--- src/rtl/cache_block_transfer_buffer_pkg.sv ---
// Shared types and sizing constants for the cache block-transfer buffer.
// The FSM state encoding and the default block geometry live here.
package cache_block_transfer_buffer_pkg;

  localparam int BW_BLOCK_DEF    = 2;
  localparam int WORDS_PER_BLOCK = 1 << BW_BLOCK_DEF;
  localparam int CNT_W           = BW_BLOCK_DEF + 1;

  typedef enum logic [2:0] {
    ST_IDLE,
    ST_WB_FILL,
    ST_WB_ISSUE,
    ST_WB_SEND,
    ST_RD_ISSUE,
    ST_RD_FILL
  } state_t;

  function automatic int words_per_block(input int bw_block);
    return 1 << bw_block;
  endfunction

endpackage

--- src/rtl/cache_block_transfer_buffer_if.sv ---
// Cache-side handshake and memory-side burst signals of the transfer buffer.
// slave is the buffer's view; master is the view of the surrounding cache/memory.
interface cache_block_transfer_buffer_if #(
  parameter int BW_ADDR = 24
);
  import cache_block_transfer_buffer_pkg::*;

  logic               cache_req_i;
  logic               cache_rw_i;
  logic [BW_ADDR-1:0] cache_add_i;
  logic               cache_write_i;
  logic [31:0]        cache_data_i;
  logic               cache_read_i;
  logic               cache_ready_req_o;
  logic               cache_ready_write_o;
  logic               cache_ready_read_o;
  logic [31:0]        cache_data_o;
  logic               mem_req_o;
  logic               mem_rw_o;
  logic [BW_ADDR-1:0] mem_add_o;
  logic               mem_ready_i;
  logic               mem_valid_o;
  logic [31:0]        mem_data_o;
  logic               mem_valid_i;
  logic [31:0]        mem_data_i;
  logic               err_o;

  modport slave (
    input  cache_req_i, cache_rw_i, cache_add_i, cache_write_i, cache_data_i,
           cache_read_i, mem_ready_i, mem_valid_i, mem_data_i,
    output cache_ready_req_o, cache_ready_write_o, cache_ready_read_o, cache_data_o,
           mem_req_o, mem_rw_o, mem_add_o, mem_valid_o, mem_data_o, err_o
  );

  modport master (
    output cache_req_i, cache_rw_i, cache_add_i, cache_write_i, cache_data_i,
           cache_read_i, mem_ready_i, mem_valid_i, mem_data_i,
    input  cache_ready_req_o, cache_ready_write_o, cache_ready_read_o, cache_data_o,
           mem_req_o, mem_rw_o, mem_add_o, mem_valid_o, mem_data_o, err_o
  );

endinterface

--- src/rtl/cache_block_transfer_buffer_block_word_buffer.sv ---
// One-block word store shared by writeback and fill: a single write port and
// an asynchronous read port so the head word is visible without a read cycle.
module block_word_buffer
  import cache_block_transfer_buffer_pkg::*;
#(
  parameter int BW_BLOCK = BW_BLOCK_DEF
) (
  input  logic                i_clk,
  input  logic                i_we,
  input  logic [BW_BLOCK-1:0] i_widx,
  input  logic [31:0]         i_wdata,
  input  logic [BW_BLOCK-1:0] i_ridx,
  output logic [31:0]         o_rdata
);

  logic [31:0] r_mem [words_per_block(BW_BLOCK)];

  always_ff @(posedge i_clk) begin
    if (i_we) begin
      r_mem[i_widx] <= i_wdata;
    end
  end

  assign o_rdata = r_mem[i_ridx];

endmodule

--- src/rtl/cache_block_transfer_buffer.sv ---
// Converts the cache's block request / word push / word pop handshake into a
// single-request, burst-data memory protocol, buffering one block at a time.
module cache_block_transfer_buffer
  import cache_block_transfer_buffer_pkg::*;
#(
  parameter int BW_ADDR  = 24,
  parameter int BW_BLOCK = BW_BLOCK_DEF
) (
  input  logic                          clock_i,
  input  logic                          reset_i,
  cache_block_transfer_buffer_if.slave  bus
);

  localparam int                 N         = words_per_block(BW_BLOCK);
  localparam int                 CW        = BW_BLOCK + 1;
  localparam logic [CW-1:0]      N_CNT     = CW'(N);
  localparam logic [CW-1:0]      LAST_CNT  = CW'(N - 1);
  localparam logic [BW_ADDR-1:0] ADDR_MASK = ~BW_ADDR'(N - 1);

  state_t             r_state;
  logic [CW-1:0]      r_wcnt;
  logic [CW-1:0]      r_rcnt;
  logic [BW_ADDR-1:0] r_addr;
  logic               r_rw;
  logic               r_err;

  logic        w_ready_write;
  logic        w_ready_read;
  logic        w_push;
  logic        w_fill;
  logic        w_pop;
  logic        w_we;
  logic        w_err_evt;
  logic [31:0] w_wdata;
  logic [31:0] w_rdata;

  assign w_ready_write = (r_state == ST_WB_FILL) && (r_wcnt < N_CNT);
  assign w_ready_read  = (r_state == ST_RD_FILL) && (r_rcnt < r_wcnt);
  assign w_push        = bus.cache_write_i && w_ready_write;
  assign w_fill        = bus.mem_valid_i && (r_state == ST_RD_FILL) && (r_wcnt < N_CNT);
  assign w_pop         = bus.cache_read_i && w_ready_read;
  assign w_we          = w_push || w_fill;
  assign w_wdata       = (r_state == ST_WB_FILL) ? bus.cache_data_i : bus.mem_data_i;

  // Any rejected handshake is flagged; the gated strobes above keep it harmless.
  assign w_err_evt = (bus.cache_write_i && !w_ready_write)
                  || (bus.cache_read_i && !w_ready_read)
                  || (bus.cache_req_i && (r_state != ST_IDLE))
                  || (bus.mem_valid_i && !w_fill);

  block_word_buffer #(
    .BW_BLOCK (BW_BLOCK)
  ) u_buf (
    .i_clk   (clock_i),
    .i_we    (w_we),
    .i_widx  (r_wcnt[BW_BLOCK-1:0]),
    .i_wdata (w_wdata),
    .i_ridx  (r_rcnt[BW_BLOCK-1:0]),
    .o_rdata (w_rdata)
  );

  assign bus.cache_ready_req_o   = (r_state == ST_IDLE);
  assign bus.cache_ready_write_o = w_ready_write;
  assign bus.cache_ready_read_o  = w_ready_read;
  assign bus.cache_data_o        = w_rdata;
  assign bus.mem_req_o           = (r_state == ST_WB_ISSUE) || (r_state == ST_RD_ISSUE);
  assign bus.mem_rw_o            = r_rw;
  assign bus.mem_add_o           = r_addr;
  assign bus.mem_valid_o         = (r_state == ST_WB_SEND);
  assign bus.mem_data_o          = w_rdata;
  assign bus.err_o               = r_err;

  always_ff @(posedge clock_i or posedge reset_i) begin
    if (reset_i) begin
      r_state <= ST_IDLE;
      r_wcnt  <= '0;
      r_rcnt  <= '0;
      r_addr  <= '0;
      r_rw    <= 1'b0;
      r_err   <= 1'b0;
    end else begin
      if (w_err_evt) begin
        r_err <= 1'b1;
      end
      case (r_state)
        ST_IDLE: begin
          if (bus.cache_req_i) begin
            r_addr  <= bus.cache_add_i & ADDR_MASK;
            r_rw    <= bus.cache_rw_i;
            r_state <= bus.cache_rw_i ? ST_WB_FILL : ST_RD_ISSUE;
          end
        end
        ST_WB_FILL: begin
          if (w_push) begin
            r_wcnt <= r_wcnt + 1'b1;
            if (r_wcnt == LAST_CNT) begin
              r_state <= ST_WB_ISSUE;
            end
          end
        end
        ST_WB_ISSUE: begin
          if (bus.mem_ready_i) begin
            r_state <= ST_WB_SEND;
          end
        end
        ST_WB_SEND: begin
          // The read counter doubles as the send index; memory never stalls.
          if (r_rcnt == LAST_CNT) begin
            r_state <= ST_IDLE;
            r_wcnt  <= '0;
            r_rcnt  <= '0;
          end else begin
            r_rcnt <= r_rcnt + 1'b1;
          end
        end
        ST_RD_ISSUE: begin
          if (bus.mem_ready_i) begin
            r_state <= ST_RD_FILL;
          end
        end
        ST_RD_FILL: begin
          if (w_fill) begin
            r_wcnt <= r_wcnt + 1'b1;
          end
          if (w_pop) begin
            if (r_rcnt == LAST_CNT) begin
              r_state <= ST_IDLE;
              r_wcnt  <= '0;
              r_rcnt  <= '0;
            end else begin
              r_rcnt <= r_rcnt + 1'b1;
            end
          end
        end
        default: begin
          r_state <= ST_IDLE;
          r_wcnt  <= '0;
          r_rcnt  <= '0;
        end
      endcase
    end
  end

endmodule

--- src/flat_wrapper.sv ---
// flat-port wrapper written by rule: the top's interface ports become plain ports
module cache_block_transfer_buffer_flat import cache_block_transfer_buffer_pkg::*;
#(
  parameter int BW_ADDR  = 24,
  parameter int BW_BLOCK = BW_BLOCK_DEF
)
  (clock_i, reset_i, bus_cache_req_i, bus_cache_rw_i, bus_cache_add_i, bus_cache_write_i, bus_cache_data_i, bus_cache_read_i, bus_mem_ready_i, bus_mem_valid_i, bus_mem_data_i, bus_cache_ready_req_o, bus_cache_ready_write_o, bus_cache_ready_read_o, bus_cache_data_o, bus_mem_req_o, bus_mem_rw_o, bus_mem_add_o, bus_mem_valid_o, bus_mem_data_o, bus_err_o);
  cache_block_transfer_buffer_if #(.BW_ADDR(BW_ADDR)) bus_i ();
  input  logic clock_i;
  input  logic reset_i;
  input wire logic [$bits(bus_i.cache_req_i)-1:0] bus_cache_req_i;
  input wire logic [$bits(bus_i.cache_rw_i)-1:0] bus_cache_rw_i;
  input wire logic [$bits(bus_i.cache_add_i)-1:0] bus_cache_add_i;
  input wire logic [$bits(bus_i.cache_write_i)-1:0] bus_cache_write_i;
  input wire logic [$bits(bus_i.cache_data_i)-1:0] bus_cache_data_i;
  input wire logic [$bits(bus_i.cache_read_i)-1:0] bus_cache_read_i;
  input wire logic [$bits(bus_i.mem_ready_i)-1:0] bus_mem_ready_i;
  input wire logic [$bits(bus_i.mem_valid_i)-1:0] bus_mem_valid_i;
  input wire logic [$bits(bus_i.mem_data_i)-1:0] bus_mem_data_i;
  output wire logic [$bits(bus_i.cache_ready_req_o)-1:0] bus_cache_ready_req_o;
  output wire logic [$bits(bus_i.cache_ready_write_o)-1:0] bus_cache_ready_write_o;
  output wire logic [$bits(bus_i.cache_ready_read_o)-1:0] bus_cache_ready_read_o;
  output wire logic [$bits(bus_i.cache_data_o)-1:0] bus_cache_data_o;
  output wire logic [$bits(bus_i.mem_req_o)-1:0] bus_mem_req_o;
  output wire logic [$bits(bus_i.mem_rw_o)-1:0] bus_mem_rw_o;
  output wire logic [$bits(bus_i.mem_add_o)-1:0] bus_mem_add_o;
  output wire logic [$bits(bus_i.mem_valid_o)-1:0] bus_mem_valid_o;
  output wire logic [$bits(bus_i.mem_data_o)-1:0] bus_mem_data_o;
  output wire logic [$bits(bus_i.err_o)-1:0] bus_err_o;
  assign bus_i.cache_req_i = bus_cache_req_i;
  assign bus_i.cache_rw_i = bus_cache_rw_i;
  assign bus_i.cache_add_i = bus_cache_add_i;
  assign bus_i.cache_write_i = bus_cache_write_i;
  assign bus_i.cache_data_i = bus_cache_data_i;
  assign bus_i.cache_read_i = bus_cache_read_i;
  assign bus_i.mem_ready_i = bus_mem_ready_i;
  assign bus_i.mem_valid_i = bus_mem_valid_i;
  assign bus_i.mem_data_i = bus_mem_data_i;
  assign bus_cache_ready_req_o = bus_i.cache_ready_req_o;
  assign bus_cache_ready_write_o = bus_i.cache_ready_write_o;
  assign bus_cache_ready_read_o = bus_i.cache_ready_read_o;
  assign bus_cache_data_o = bus_i.cache_data_o;
  assign bus_mem_req_o = bus_i.mem_req_o;
  assign bus_mem_rw_o = bus_i.mem_rw_o;
  assign bus_mem_add_o = bus_i.mem_add_o;
  assign bus_mem_valid_o = bus_i.mem_valid_o;
  assign bus_mem_data_o = bus_i.mem_data_o;
  assign bus_err_o = bus_i.err_o;
  cache_block_transfer_buffer #(.BW_ADDR(BW_ADDR), .BW_BLOCK(BW_BLOCK)) u_core (.clock_i(clock_i), .reset_i(reset_i), .bus(bus_i));
endmodule
--- config.mk ---
export PLATFORM = ihp-sg13g2
export DESIGN_NAME = cache_block_transfer_buffer_flat
export DESIGN_NICKNAME = d
export VERILOG_FILES = /design/src/rtl/cache_block_transfer_buffer_pkg.sv /design/src/rtl/cache_block_transfer_buffer_if.sv /design/src/rtl/cache_block_transfer_buffer_block_word_buffer.sv /design/src/rtl/cache_block_transfer_buffer.sv /design/src/flat_wrapper.sv
export SDC_FILE = /design/constraint.sdc
export NUM_CORES = 1
export LEC_CHECK = 0
export ABC_AREA = 0
export ABC_CLOCK_PERIOD_IN_PS = 1700
export BUFFER_PORTS_ARGS = -buffer_cell sg13g2_buf_2
export CORE_MARGIN = 20
export CORE_UTILIZATION = 35
export CTS_CLUSTER_SIZE = 8
export DETAILED_ROUTE_END_ITERATION = 7
export PLACE_DENSITY_LB_ADDON = 0.12
export SLEW_MARGIN = 20
export SYNTH_ARGS = -nofsm -noshare
export SYNTH_HDL_FRONTEND = slang
export SYNTH_SLANG_ARGS = --single-unit
--- constraint.sdc ---
create_clock -name clock_i -period 1.7 [get_ports clock_i]
set_input_delay 0.34 -clock clock_i [delete_from_list [all_inputs] [get_ports clock_i]]
set_output_delay 0.34 -clock clock_i [all_outputs]
set_load 0.02 [all_outputs]
# After elaboration in Yosys (flattened, before gate mapping)
# Memories as Yosys holds them, arrays and structs flattened.
# Index checks and enable logic that the tools add are counted.
# totals
reg_bits	33
mem_bits_rw	128
in_bits	96
word_cells	74
n_memories	1
# mem_list
name	words	width	rd	rd_clocked_by_memory_dff	write_ports	line	source
u_core.u_buf.r_mem	4	32	1	0	1	cache_block_transfer_buffer_block_word_buffer.sv:16	logic [31:0] r_mem [words_per_block(BW_BLOCK)];
# op_classes
addsub	2
n_lt_le_gt_ge	2
n_eq_ne	14
muxes	21
n_bitwise	2
n_reduce_logical	26
# op_table
cell	count
two-way mux 3 bit	15
two-way mux 32 bit	1
one-hot mux 3 bit (6 select lines)	1
== test 3 x 2 -> 1 bit, second input constant	4
one-hot mux 3 bit (4 select lines)	1
logical AND 1 bit	10
one-hot mux 3 bit (3 select lines)	1
!= test 2 bit, second input constant	4
adder 3 x 1 -> 3 bit, second input constant	2
== test 3 bit, second input constant	2
!= test 2 x 1 -> 1 bit, second input constant	3
AND reduction 6 bit	1
logical OR 1 bit	5
AND reduction 2 bit	2
OR reduction 4 bit	1
== test 3 x 1 -> 1 bit, second input constant	1
logical NOT 1 bit	3
logical NOT 3 bit	1
less-than comparator 3 bit	1
less-than comparator 3 bit, second input constant	1
AND reduction 3 bit	1
nonzero test 3 bit	1
OR reduction 3 bit	1
two-way mux 1 bit	2
inverter 1 bit	2

# Longest topological paths before layout
# Gate-level depths: netlist of run 1.
# depth
ltp_word	7
depth_mapped	9
depth_no_buf	5

# Hierarchy
# A second synthesis of run 1 with hierarchy kept.
# hier_totals
hier_cells	540
hier_area_um2	14119.6
# by_module_without_submodules
module	instances	cells_per_inst	area_per_inst_um2	seq_area_each_um2
block_word_buffer	1	317	10211.4	6270.6
cache_block_transfer_buffer	1	223	3908.1	1616.6

# Least setup slack after synthesis of run 1
# No wires, ideal clock.
# synth_path
path_kind	flip-flop to output port
startpoint	register u_core.r_rcnt[0]
endpoint	output bus_mem_data_o[10]
arrival_ns	0.999
setup_slack_ns	0.361
path_stages_with_launch	5
n_path_buf	3
cell_sequence	dfrbpq_1 -> buf_4 -> buf_2 -> mux4_1 -> buf_1
# synth_via
elab_chain_len	1
# synth_rtl
item	line	source
start: declaration	cache_block_transfer_buffer.sv:22	logic [CW-1:0] r_rcnt;
start signal: assignment	cache_block_transfer_buffer.sv:113	r_rcnt <= r_rcnt + 1'b1;
start signal: assignment	cache_block_transfer_buffer.sv:131	r_rcnt <= r_rcnt + 1'b1;
memory (4 x 32 bit)	n/a	
end: declaration	flat_wrapper.sv:28	output wire logic [$bits(bus_i.mem_data_o)-1:0] bus_mem_data_o;
# Every way passes these cells.

# Worst setup path after layout of run 1
# layout_path
startpoint	register u_core.r_rcnt[0]
endpoint	output bus_mem_data_o[9]
# The elaborated chain is that of the path after synthesis.

==> metrics.json, run 1 <==
{
  "max_cap_violations": 0,
  "worst_setup_path_startpoint": "u_core.r_rcnt[0]$_DFFE_PP0P_",
  "hold_path_startpoint": "bus_cache_add_i[22]",
  "worst-path-stages": 4,
  "cts_tree": "built",
  "nNetsFinal": 984,
  "ctsRootBufferMaster": "buf_8",
  "worst_ep_required_time_ns": 1.36,
  "post_cts_clock_slew_at_the_launch_and_capture_registers_of_the_worst_setup_and_hold_paths_ns": 0.03,
  "crit_path_frequent_cell": "buf_8",
  "logic_depth_of_the_worst_register_to_register_path": 8,
  "clk_path_buf_depth": 3,
  "insertedDiodeCount": 0,
  "cell_internal_pwr_mw": 7.98,
  "finalWirelength_um": 28500,
  "tns_ns": 0,
  "fp.dieW_um": 242,
  "hold_path_class": "input port to flip-flop",
  "hold_viol": 0,
  "post_cts_hold_buffer_count": 0,
  "timing_worst_slew_pin_value_ns": 0.317,
  "mappedNetlistArea_sq_um": 14300,
  "pre_cts_ws_ns": 0.150,
  "grt-ovfl-total": 0,
  "synth_compound_area_frac": 0.0173,
  "vdd_ir_drop_max_mv": 8.99,
  "worst_hold_path_cell_count": 2,
  "arrival_ns": 1.24,
  "antenna_found_initial": 0,
  "setup_viol_count_final": 0,
  "share_of_power_burned_in_registers": 0.549,
  "die_area_sq_um": 58700,
  "final_cell_area_sq_um": 18100,
  "share_clk_of_total_power": 0.433,
  "dp_hpwl_um": 22300,
  "post_synth_mux_area_share": 0.319,
  "placeableCoreArea_sq_um": 39700,
  "clock_period_minus_final_worst_setup_slack_ns": 1.58,
  "critPathKind": "flip-flop to primary output",
  "static-leakage-power_nw": 1480,
  "synth-simple-area-share": 0.0358,
  "period_share": 0.929,
  "fraction_of_layout_instances_using_a_drive_strength_above_1": 0.313,
  "synth_top_cells_by_area": "dfrbpq_1 55%, mux2_1 23%, mux4_1 8.5%, buf_8 2.5%, buf_1 2.0%",
  "synth_area_per_cell_sq_um": 26.6,
  "ant_nets_after_route": 0,
  "cp_slowest_cell": "mux4_1",
  "gp_routability_congestion": 0.545,
  "dpl.cell_count": 835,
  "clock-sinks": 161,
  "synthXorXnorAreaFrac": 0.00101,
  "first_pass_iters": 4,
  "violations": "fanout limit",
  "grt_pass1_vias": 5741,
  "netlist_instances": 539,
  "power-per-cell-area_nw_per_um2": 515,
  "detail_route.drc_violations": 0,
  "netlist.area_leader.share": 0.550,
  "drv_fanout": 1,
  "worst_clock_skew_on_the_final_layout_ns": 0.00651,
  "yosys.cell_count.top_type": "mux2_1",
  "fmax_ghz": 0.633,
  "cp_num_buf_inv": 3,
  "layout.core_utilization": 0.455,
  "global_route_wire_length_before_repair_um": 43100,
  "floorplan.die.height_um": 242,
  "io-pin-count": 191,
  "wire_per_inst_um": 32.2,
  "number_of_buffers_created_by_cts": 49,
  "largest_family_of_logic_cells_by_synthesized_area": "multiplexers",
  "critPathCaptureType": "primary output",
  "outcome": "finished with violations",
  "timing.reg2reg.setup_slack_ns": 0.30,
  "power.share.switching": 0.143,
  "pin_count_of_the_biggest_net_entering_global_routing": 17,
  "power.share.combinational": 0.018,
  "ys_seq_area_frac": 0.550,
  "final-instance-count-excl-fill": 887,
  "timing.critical_path.cells": "buf_8, buf_8, mux4_1, buf_2",
  "cp-start-kind": "flip-flop",
  "timing.rr.start": "u_core.r_rcnt[0]$_DFFE_PP0P_",
  "post_synthesis_sequential_element_count": 161,
  "place_area_sq_um": 16500,
  "port_buffers": 186,
  "crit_path_max_fanout": 8,
  "via_count": 4886,
  "cpLargestDelayFamily": "buffers and inverters",
  "switchingPower_mw": 1.33,
  "rows": 52,
  "yosys_warnings": 1,
  "clock_tree.htree_level_count": 5,
  "number_of_tap_cells_inserted": 0,
  "synth.cells.most_frequent": "185 x mux2_1, 161 x dfrbpq_1, 39 x buf_1",
  "route.detailed.vias_per_inst": 5.51,
  "timing.max_slew.rel_slack": 0.874,
  "critPathMaxStageDelay_ns": 0.26,
  "slew_viol_final": 0,
  "start_util": 0.361,
  "worst_slack_ns": 0.121,
  "yosys.area.top_type": "dfrbpq_1",
  "clkLatencyLatePin_ns": 0.37,
  "gr-usage-all-layers": 0.0652,
  "area_delta_synth_final_pct": 26.1,
  "detailedRoute.firstIterationViolations": 119,
  "synth_ff_type": "dfrbpq_1",
  "synth.lib_cells_used.distinct": 35
}
## area by class of cell
| type | count | area (sq um) |
|---|---|---|
| clock buffer | 49 | 1500 |
| clock inverter | 1 | 5.44 |
| fill | 2269 | 21600 |
| inverter | 9 | 61.7 |
| multi-input combinational | 295 | 5360 |
| sequential | 161 | 7890 |
| tie | 130 | 943 |
| timing repair buffer | 242 | 2310 |
## registers in the layout, indices dropped and copies added, names as in the netlist
| signal | cells |
|---|---|
| u_core.r_rcnt | 3 |
| u_core.bus.err_o | 1 |
| u_core.u_buf.r_mem | 128 |
| u_core.r_state | 3 |
| u_core.bus.mem_add_o | 22 |
| u_core.bus.mem_rw_o | 1 |
| u_core.r_wcnt | 3 |
## layer usage
metal | up-vias | global-route usage | routed length [um]
Metal1 | 2662 | - | -
Metal2 | 2212 | 0.150 | 14600
Metal3 | 12 | 0.114 | 13800
Metal5 | - | 0 | 0
Metal4 | 0 | 0 | 49
## metrics by stage
step / total power, mW / hold WS, ns
CTS: 9.38 / 0.126
floorplan: 5.23 / 0.284
global route: 9.58 / 0.126
finish: 9.32 / 0.161
detailed placement: 5.32 / 0.284
global placement: 5.32 / 0.278
## power by group through the flow
stage | registers (mW) | logic (mW) | clock network, mW
after floorplan | 5.16 | 0.0737 | 0
after global placement | 5.16 | 0.160 | 0
after detailed placement | 5.16 | 0.165 | 0
after CTS | 5.12 | 0.166 | 4.10
after global routing | 5.11 | 0.192 | 4.27
final | 5.12 | 0.169 | 4.03
## what timing repair did
item | CTS | global route
setup buffers | 0 | 2
setup endpoints to repair | 55 | 23
resized for setup | 13 | 6
pin swaps | 0 | 3
cloned | 0 | 0
## cell families after synthesis
| logic type | count (synthesis) |
|---|---|
| muxes | 217 |
| AOI/OAI and AO/OA | 24 |
| and+or+nand+nor | 53 |
| xor gates and xnor gates | 1 |
| DFF | 161 |
| buffers and inverters | 81 |
| other | 2 |
## cells in the final DEF, fill, tap and decap left out, drive strengths merged, types with 5 or more instances in the layout
cell type    n
tiehi      128
mux4        32
nor2        11
buf        291
inv         10
o21ai       11
nor3         5
dfrbpq     161
nand2        8
a21oi        5
mux2       185
nor2b        5
## worst paths after layout
check                                                       endpoint
max in group asynchronous               u_core.r_wcnt[0]$_DFFE_PP0P_
worst max register to register   u_core.u_buf.r_mem[3][27]$_DFFE_PP_
worst min-delay path            u_core.bus.mem_add_o[22]$_DFFE_PP0P_
worst max-delay path                               bus_mem_data_o[9]
worst min register to register       u_core.bus.mem_rw_o$_DFFE_PP0P_
min in group asynchronous       u_core.bus.mem_add_o[17]$_DFFE_PP0P_
No activity file was read; power rests on OpenSTA's default activity.
==> inputs of run 2 (changes only) <==
--- a/config.mk
+++ b/config.mk
@@ -8,8 +8,11 @@
 export ABC_AREA = 0
 export ABC_CLOCK_PERIOD_IN_PS = 1700
 export BUFFER_PORTS_ARGS = -buffer_cell sg13g2_buf_2
+export CAP_MARGIN = 20
+export CORE_ASPECT_RATIO = 1.25
 export CORE_MARGIN = 20
 export CORE_UTILIZATION = 35
+export CTS_BUF_LIST = sg13g2_buf_16
 export CTS_CLUSTER_SIZE = 8
 export DETAILED_ROUTE_END_ITERATION = 7
 export PLACE_DENSITY_LB_ADDON = 0.12
==> metrics.json, run 2 (synthesis gave the netlist of run 1 again) <==
{
  "outcome": {"value": "finished with violations", "change": "unchanged"},
  "violations": {"value": "fanout limit", "change": "unchanged"},
  "fp.dieW": {"value": 221, "unit": "um", "change": "was 242 um"},
  "drv_fanout": {"value": 1, "change": "unchanged"},
  "critPathKind": {"value": "flip-flop to primary output", "change": "unchanged"},
  "first_pass_iters": {"value": 4, "change": "unchanged"},
  "grt_pass1_vias": {"value": 5697, "change": "was 5741"},
  "final_common_cell": {"value": "buf_2", "change": "unchanged"},
  "ant_nets_after_route": {"value": 0, "change": "unchanged"},
  "die_area": {"value": 58800, "unit": "sq um", "change": "was 58700 sq um"},
  "vdd_ir_drop_max": {"value": 12.2, "unit": "mV", "change": "was 8.99 mV"},
  "route.detailed.vias_per_inst": {"value": 5.52, "change": "was 5.51"},
  "clock_tree.htree_level_count": {"value": 5, "change": "unchanged"},
  "area_delta_synth_final": {"value": 30.9, "unit": "%", "change": "was 26.1%"},
  "cts_tree": {"value": "built", "change": "unchanged"},
  "hold_viol": {"value": 0, "change": "unchanged"},
  "critPathCaptureType": {"value": "primary output", "change": "unchanged"},
  "wire_per_inst": {"value": 32.0, "unit": "um", "change": "was 32.2 um"},
  "io-pin-count": {"value": 191, "change": "unchanged"},
  "fraction_of_layout_instances_using_a_drive_strength_above_1": {"value": 0.310, "change": "was 0.313"},
  "floorplan.die.height": {"value": 266, "unit": "um", "change": "was 242 um"},
  "pin_count_of_the_biggest_net_entering_global_routing": {"value": 17, "change": "unchanged"},
  "number_of_buffers_created_by_cts": {"value": 49, "change": "unchanged"},
  "insertedDiodeCount": {"value": 0, "change": "unchanged"},
  "number_of_tap_cells_inserted": {"value": 0, "change": "unchanged"},
  "nNetsFinal": {"value": 985, "change": "was 984"},
  "fill_cell_count": {"value": 2243, "change": "was 2269"},
  "crit_path_max_fanout": {"value": 8, "change": "unchanged"},
  "detail_route.drc_violations": {"value": 0, "change": "unchanged"},
  "dpl.cell_count": {"value": 837, "change": "was 835"},
  "tns": {"value": 0, "unit": "ns", "change": "unchanged"},
  "arrival": {"value": 1.21, "unit": "ns", "change": "was 1.24 ns"},
  "grt_setup_unrepaired": "false",
  "global_route_wire_length_before_repair": {"value": 42500, "unit": "um", "change": "was 43100 um"},
  "worst_slack": {"value": 0.151, "unit": "ns", "change": "was 0.121 ns"},
  "slew_viol_final": {"value": 0, "change": "unchanged"},
  "cp-start-kind": {"value": "flip-flop", "change": "unchanged"},
  "wl_metal4": {"value": 47, "unit": "um", "change": "was 49 um"},
  "route.metal3.wl": {"value": 13500, "unit": "um", "change": "was 13800 um"},
  "clkLatencyLatePin": {"value": 0.29, "unit": "ns", "change": "was 0.37 ns"},
  "largest_register_ff_count": {"value": 128, "change": "unchanged"},
  "hold_path_class": {"value": "input port to flip-flop", "change": "unchanged"},
  "placeableCoreArea": {"value": 40300, "unit": "sq um", "change": "was 39700 sq um"},
  "setup_viol_count_final": {"value": 0, "change": "unchanged"},
  "rows": {"value": 59, "change": "was 52"},
  "max_cap_violations": {"value": 0, "change": "unchanged"},
  "fmax": {"value": 0.645, "unit": "GHz", "change": "was 0.633 GHz"},
  "gr-usage-all-layers": {"value": 0.0646, "change": "was 0.0652"},
  "timing.max_slew.rel_slack": {"value": 0.869, "change": "was 0.874"},
  "regMostFlops": {"value": "u_core.u_buf.r_mem", "change": "unchanged"},
  "layout.cells.most_common_list": {"value": "203 x buf_2, 185 x mux2_1, 160 x dfrbpq_1", "change": "was 201 x buf_2, 185 x mux2_1, 158 x dfrbpq_1"},
  "dp_hpwl": {"value": 22200, "unit": "um", "change": "was 22300 um"},
  "static-leakage-power": {"value": 1500, "unit": "nW", "change": "was 1480 nW"},
  "start_util": {"value": 0.356, "change": "was 0.361"},
  "worst_clock_skew_on_the_final_layout": {"value": 0.00256, "unit": "ns", "change": "was 0.00651 ns"},
  "power": {"value": 10.9, "unit": "mW", "change": "was 9.32 mW"},
  "wl_metal2": {"value": 14900, "unit": "um", "change": "was 14600 um"},
  "clock_period_minus_final_worst_setup_slack": {"value": 1.55, "unit": "ns", "change": "was 1.58 ns"},
  "finalWirelength": {"value": 28400, "unit": "um", "change": "was 28500 um"},
  "clock-sinks": {"value": 161, "change": "unchanged"},
  "port_buffers": {"value": 186, "change": "unchanged"},
  "post_cts_hold_buffer_count": {"value": 0, "change": "unchanged"},
  "detailedRoute.firstIterationViolations": {"value": 147, "change": "was 119"},
  "via_count": {"value": 4899, "change": "was 4886"},
  "period_share": {"value": 0.911, "change": "was 0.929"},
  "pre_cts_ws": {"value": 0.143, "unit": "ns", "change": "was 0.150 ns"},
  "post_cts_clock_slew_at_the_launch_and_capture_registers_of_the_worst_setup_and_hold_paths": {"value": 0.02, "unit": "ns", "change": "was 0.03 ns"},
  "gp_routability_congestion": {"value": 0.560, "change": "was 0.545"},
  "power-per-cell-area": {"value": 583, "unit": "nW/um^2", "change": "was 515 nW/um^2"},
  "ctsRootBufferMaster": {"value": "buf_16", "change": "was buf_8"},
  "clk_path_buf_depth": {"value": 3, "change": "unchanged"},
  "final-instance-count-excl-fill": {"value": 888, "change": "was 887"},
  "grt-ovfl-total": {"value": 0, "change": "unchanged"},
  "antenna_found_initial": {"value": 0, "change": "unchanged"},
  "timing_worst_slew_pin_value": {"value": 0.330, "unit": "ns", "change": "was 0.317 ns"},
  "worst_ep_required_time": {"value": 1.36, "unit": "ns", "change": "about the same"}
}
[run 2: changes by cell type in the layout (fill, tap and decap cells not counted)]
| cell | delta |
|---|---|
| buf_4 | +1 |
| dfrbpq_1 | +2 |
| nor2_1 | +2 |
| buf_16 | +33 |
| buf_8 | -35 |
| nor2_2 | -2 |
| dfrbpq_2 | -2 |
| buf_2 | +2 |
[run 2: area by class of cell]
class                           instances  area (sq um)  share of cell area
Sequential cell                       161          7890               0.420
Timing Repair Buffer                  243          2300               0.122
Tie cell                              130           943              0.0503
Multi-Input combinational cell        295          5350               0.285
Inverter                                9          61.7             0.00329
Clock buffer                           49          2220               0.118
Clock inverter                          1          5.44            0.000290
[run 2: metrics by stage]
| stage | utilization | instance area [sq um] | hold WS [ns] |
|---|---|---|---|
| floorplan | - | 15300 | 0.284 |
| global placement | 0.410 | 16500 | 0.280 |
| detailed placement | 0.410 | 16500 | 0.284 |
| CTS | 0.466 | 18800 | 0.222 |
| global route | 0.466 | 18800 | 0.220 |
| finish | 0.466 | 18800 | 0.249 |
[run 2: critical path, stage by stage, from the launching register on]
cell,delay [ns]
dfrbpq_2,0.22
buf_8,0.12
buf_4,0.16
mux4_1,0.30
buf_2,0.13
[run 2: power breakdown]
group / total, mW / internal, mW / switching, mW
clock network: 5.65 / 4.17 / 1.48
logic: 0.168 / 0.0738 / 0.0939
registers: 5.12 / 5.12 / 0
total: 10.9 / 9.37 / 1.57
[run 2: path summary, 6_finish.rpt]
check	start	to	slack, ns	cells past startpoint
setup / recovery	u_core.r_rcnt[0]$_DFFE_PP0P_	bus_mem_data_o[11]	0.15	4
min in group asynchronous	reset_i	u_core.bus.mem_add_o[8]$_DFFE_PP0P_	0.44	2
setup reg to reg	u_core.r_state[2]$_DFFE_PP0P_	u_core.u_buf.r_mem[3][0]$_DFFE_PP_	0.25	7
hold / removal	bus_cache_add_i[10]	u_core.bus.mem_add_o[10]$_DFFE_PP0P_	0.25	2
max in group asynchronous	reset_i	u_core.bus.mem_add_o[5]$_DFFE_PP0P_	0.82	4
hold reg to reg	u_core.bus.mem_rw_o$_DFFE_PP0P_	u_core.bus.mem_rw_o$_DFFE_PP0P_	0.28	2
[run 2: timing repair]
action                     4_1_cts  5_1_grt
setup buffers                    0        1
setup endpoints to repair       32       14
pin swaps                        0        1
resized for setup                4        2
gates cloned                     0        0
[run 2: metal layers]
metal,track usage,part of all wire
Metal2,0.156,0.52
Metal3,0.108,0.47
Metal4,0,0.0017
Metal5,0,0
==> inputs of run 3 (changes only) <==
--- a/config.mk
+++ b/config.mk
@@ -9,13 +9,12 @@
 export ABC_CLOCK_PERIOD_IN_PS = 1700
 export BUFFER_PORTS_ARGS = -buffer_cell sg13g2_buf_2
 export CAP_MARGIN = 20
-export CORE_ASPECT_RATIO = 1.25
 export CORE_MARGIN = 20
 export CORE_UTILIZATION = 35
 export CTS_BUF_LIST = sg13g2_buf_16
 export CTS_CLUSTER_SIZE = 8
 export DETAILED_ROUTE_END_ITERATION = 7
-export PLACE_DENSITY_LB_ADDON = 0.12
+export PLACE_DENSITY = 0.53
 export SLEW_MARGIN = 20
 export SYNTH_ARGS = -nofsm -noshare
 export SYNTH_HDL_FRONTEND = slang
==> metrics.json, run 3 (synthesis gave the netlist of run 1 again) <==
{
  "outcome": {"value": "finished with violations", "change": "unchanged"},
  "violations": {"value": "fanout limit", "change": "unchanged"},
  "final_common_cell": {"value": "buf_2", "change": "unchanged"},
  "io-pin-count": {"value": 191, "change": "unchanged"},
  "timing_worst_slew_pin_value": {"value": 0.316, "unit": "ns", "change": "was 0.330 ns"},
  "grt_pass1_vias": {"value": 5618, "change": "was 5697"},
  "arrival": {"value": 1.24, "unit": "ns", "change": "was 1.21 ns"},
  "route.detailed.vias_per_inst": {"value": 5.49, "change": "was 5.52"},
  "antenna_found_initial": {"value": 0, "change": "unchanged"},
  "timing.reg2reg.setup_slack": {"value": 0.22, "unit": "ns", "change": "was 0.25 ns"},
  "layout.core_utilization": {"value": 0.473, "change": "was 0.466"},
  "slew_viol_final": {"value": 0, "change": "unchanged"},
  "hold_slack": {"value": 0.251, "unit": "ns", "change": "was 0.249 ns"},
  "setup_viol_count_final": {"value": 0, "change": "unchanged"},
  "power-per-cell-area": {"value": 581, "unit": "nW/um^2", "change": "was 583 nW/um^2"},
  "insertedDiodeCount": {"value": 0, "change": "unchanged"},
  "critPathKind": {"value": "flip-flop to primary output", "change": "unchanged"},
  "rows": {"value": 52, "change": "was 59"},
  "logic_depth_of_the_worst_register_to_register_path": {"value": 6, "change": "was 7"},
  "pin_count_of_the_biggest_net_entering_global_routing": {"value": 17, "change": "unchanged"},
  "placeableCoreArea": {"value": 39700, "unit": "sq um", "change": "was 40300 sq um"},
  "worst_hold_path_cell_count": {"value": 2, "change": "unchanged"},
  "worst_setup_path_startpoint": {"value": "u_core.r_rcnt[0]$_DFFE_PP0P_", "change": "unchanged"},
  "floorplan.die.height": {"value": 242, "unit": "um", "change": "was 266 um"},
  "layout.cells.most_common_list": {"value": "205 x buf_2, 185 x mux2_1, 161 x dfrbpq_1", "change": "was 203 x buf_2, 185 x mux2_1, 160 x dfrbpq_1"},
  "detail_route.drc_violations": {"value": 0, "change": "unchanged"},
  "detailedRoute.firstIterationViolations": {"value": 131, "change": "was 147"},
  "ctsRootBufferMaster": {"value": "buf_16", "change": "unchanged"},
  "port_buffers": {"value": 186, "change": "unchanged"},
  "worst_ep_required_time": {"value": 1.36, "unit": "ns", "change": "about the same"},
  "critical_path.reg2reg.endpoint": {"value": "u_core.u_buf.r_mem[3][23]$_DFFE_PP_", "change": "was u_core.u_buf.r_mem[3][0]$_DFFE_PP_"},
  "post_cts_clock_slew_at_the_launch_and_capture_registers_of_the_worst_setup_and_hold_paths": {"value": 0.02, "unit": "ns", "change": "about the same"},
  "fraction_of_layout_instances_using_a_drive_strength_above_1": {"value": 0.310, "change": "about the same"},
  "period_share": {"value": 0.929, "change": "was 0.911"},
  "via_count": {"value": 4888, "change": "was 4899"},
  "clkLatencyLatePin": {"value": 0.29, "unit": "ns", "change": "about the same"},
  "grt-ovfl-total": {"value": 0, "change": "unchanged"},
  "gp_routability_congestion": {"value": 0.544, "change": "was 0.560"},
  "hold_viol": {"value": 0, "change": "unchanged"},
  "nNetsFinal": {"value": 987, "change": "was 985"},
  "gr-usage-all-layers": {"value": 0.0639, "change": "was 0.0646"},
  "global_route_wire_length_before_repair": {"value": 42100, "unit": "um", "change": "was 42500 um"},
  "timing.rr.start": {"value": "u_core.r_state[0]$_DFFE_PP0P_", "change": "was u_core.r_state[2]$_DFFE_PP0P_"},
  "fp.dieW": {"value": 242, "unit": "um", "change": "was 221 um"},
  "die_area": {"value": 58700, "unit": "sq um", "change": "was 58800 sq um"},
  "cp-start-kind": {"value": "flip-flop", "change": "unchanged"},
  "clock-sinks": {"value": 161, "change": "unchanged"},
  "largest_register_ff_count": {"value": 128, "change": "unchanged"},
  "number_of_buffers_created_by_cts": {"value": 49, "change": "unchanged"},
  "first_pass_iters": {"value": 4, "change": "unchanged"},
  "dp_hpwl": {"value": 22000, "unit": "um", "change": "was 22200 um"},
  "crit_end": {"value": "bus_cache_data_o[22]", "change": "was bus_mem_data_o[11]"},
  "static-leakage-power": {"value": 1460, "unit": "nW", "change": "was 1500 nW"},
  "timing.max_slew.rel_slack": {"value": 0.874, "change": "was 0.869"},
  "max_cap_violations": {"value": 0, "change": "unchanged"},
  "regMostFlops": {"value": "u_core.u_buf.r_mem", "change": "unchanged"},
  "hold_path_class": {"value": "input port to flip-flop", "change": "unchanged"},
  "critPathCaptureType": {"value": "primary output", "change": "unchanged"},
  "start_util": {"value": 0.361, "change": "was 0.356"},
  "clock_tree.htree_level_count": {"value": 5, "change": "unchanged"},
  "clock_period_minus_final_worst_setup_slack": {"value": 1.58, "unit": "ns", "change": "was 1.55 ns"},
  "drv_fanout": {"value": 1, "change": "unchanged"},
  "crit_path_max_fanout": {"value": 6, "change": "was 8"},
  "worst_clock_skew_on_the_final_layout": {"value": 0.00440, "unit": "ns", "change": "was 0.00256 ns"},
  "fmax": {"value": 0.633, "unit": "GHz", "change": "was 0.645 GHz"},
  "wire_per_inst": {"value": 32.0, "unit": "um", "change": "about the same"},
  "vdd_ir_drop_max": {"value": 16.0, "unit": "mV", "change": "was 12.2 mV"},
  "area_delta_synth_final": {"value": 31.2, "unit": "%", "change": "was 30.9%"},
  "finalWirelength": {"value": 28500, "unit": "um", "change": "was 28400 um"},
  "ant_nets_after_route": {"value": 0, "change": "unchanged"},
  "cts_tree": {"value": "built", "change": "unchanged"},
  "clk_path_buf_depth": {"value": 3, "change": "unchanged"},
  "number_of_tap_cells_inserted": {"value": 0, "change": "unchanged"}
}
[run 3: per-layer routing]
| metal | track usage | vias to the layer above | wire [um] |
|---|---|---|---|
| Metal1 | - | 2666 | - |
| Metal2 | 0.146 | 2191 | 14500 |
| Metal3 | 0.113 | 31 | 13800 |
| Metal4 | 0 | 0 | 165 |
| Metal5 | 0 | - | 0 |
[run 3: critical path, cell delays in order, from the launching register on]
cell and delay (ns):
dfrbpq_1 0.23, buf_4 0.15, buf_4 0.16, mux4_1 0.29
buf_2 0.12
[run 3: what timing repair did]
item,CTS,global route
pin swaps,0,1
hold buffers,0,0
endpoints found under the setup margin,53,24
setup buffers,0,1
resized for setup,6,6
[run 3: area by class of cell]
class | count | area [sq um]
fill | 2189 | 20900
timing repair buffer | 245 | 2330
clock inverter | 1 | 5.44
tie | 130 | 943
multi-input combinational | 295 | 5350
inverter | 9 | 61.7
clock buffer | 49 | 2220
sequential | 161 | 7890
[run 3: stage by stage]
stage | std cells | power [mW] | TNS, ns | instance area (sq um) | worst slack (ns)
4_1_cts | 889 | 11.0 | 0 | 18800 | 0.00719
6_report | 890 | 10.9 | 0 | 18800 | 0.120
3_3_place_gp | 839 | 5.32 | 0 | 16500 | 0.0707
2_1_floorplan | 667 | 5.23 | 0 | 15300 | 0.361
3_5_place_dp | 839 | 5.32 | 0 | 16500 | 0.0401
5_1_grt | 890 | 11.2 | -0.0146 | 18800 | -0.00569
[run 3: power breakdown]
part | internal (mW) | switching (mW)
logic | 0.0740 | 0.0933
clock network | 4.17 | 1.47
registers | 5.12 | 0
total | 9.37 | 1.56
[run 3: worst min path at each step]
| stage | endpoint | start |
|---|---|---|
| 2_1_floorplan | u_core.r_rcnt[2]$_DFFE_PP0P_ | u_core.r_rcnt[2]$_DFFE_PP0P_ |
| 3_3_place_gp | u_core.bus.mem_rw_o$_DFFE_PP0P_ | u_core.bus.mem_rw_o$_DFFE_PP0P_ |
| 3_5_place_dp | u_core.bus.mem_rw_o$_DFFE_PP0P_ | u_core.bus.mem_rw_o$_DFFE_PP0P_ |
| 4_1_cts | u_core.bus.mem_add_o[5]$_DFFE_PP0P_ | bus_cache_add_i[5] |
| 5_1_grt | u_core.bus.mem_add_o[10]$_DFFE_PP0P_ | bus_cache_add_i[10] |
| 6_report | u_core.bus.mem_add_o[5]$_DFFE_PP0P_ | bus_cache_add_i[5] |
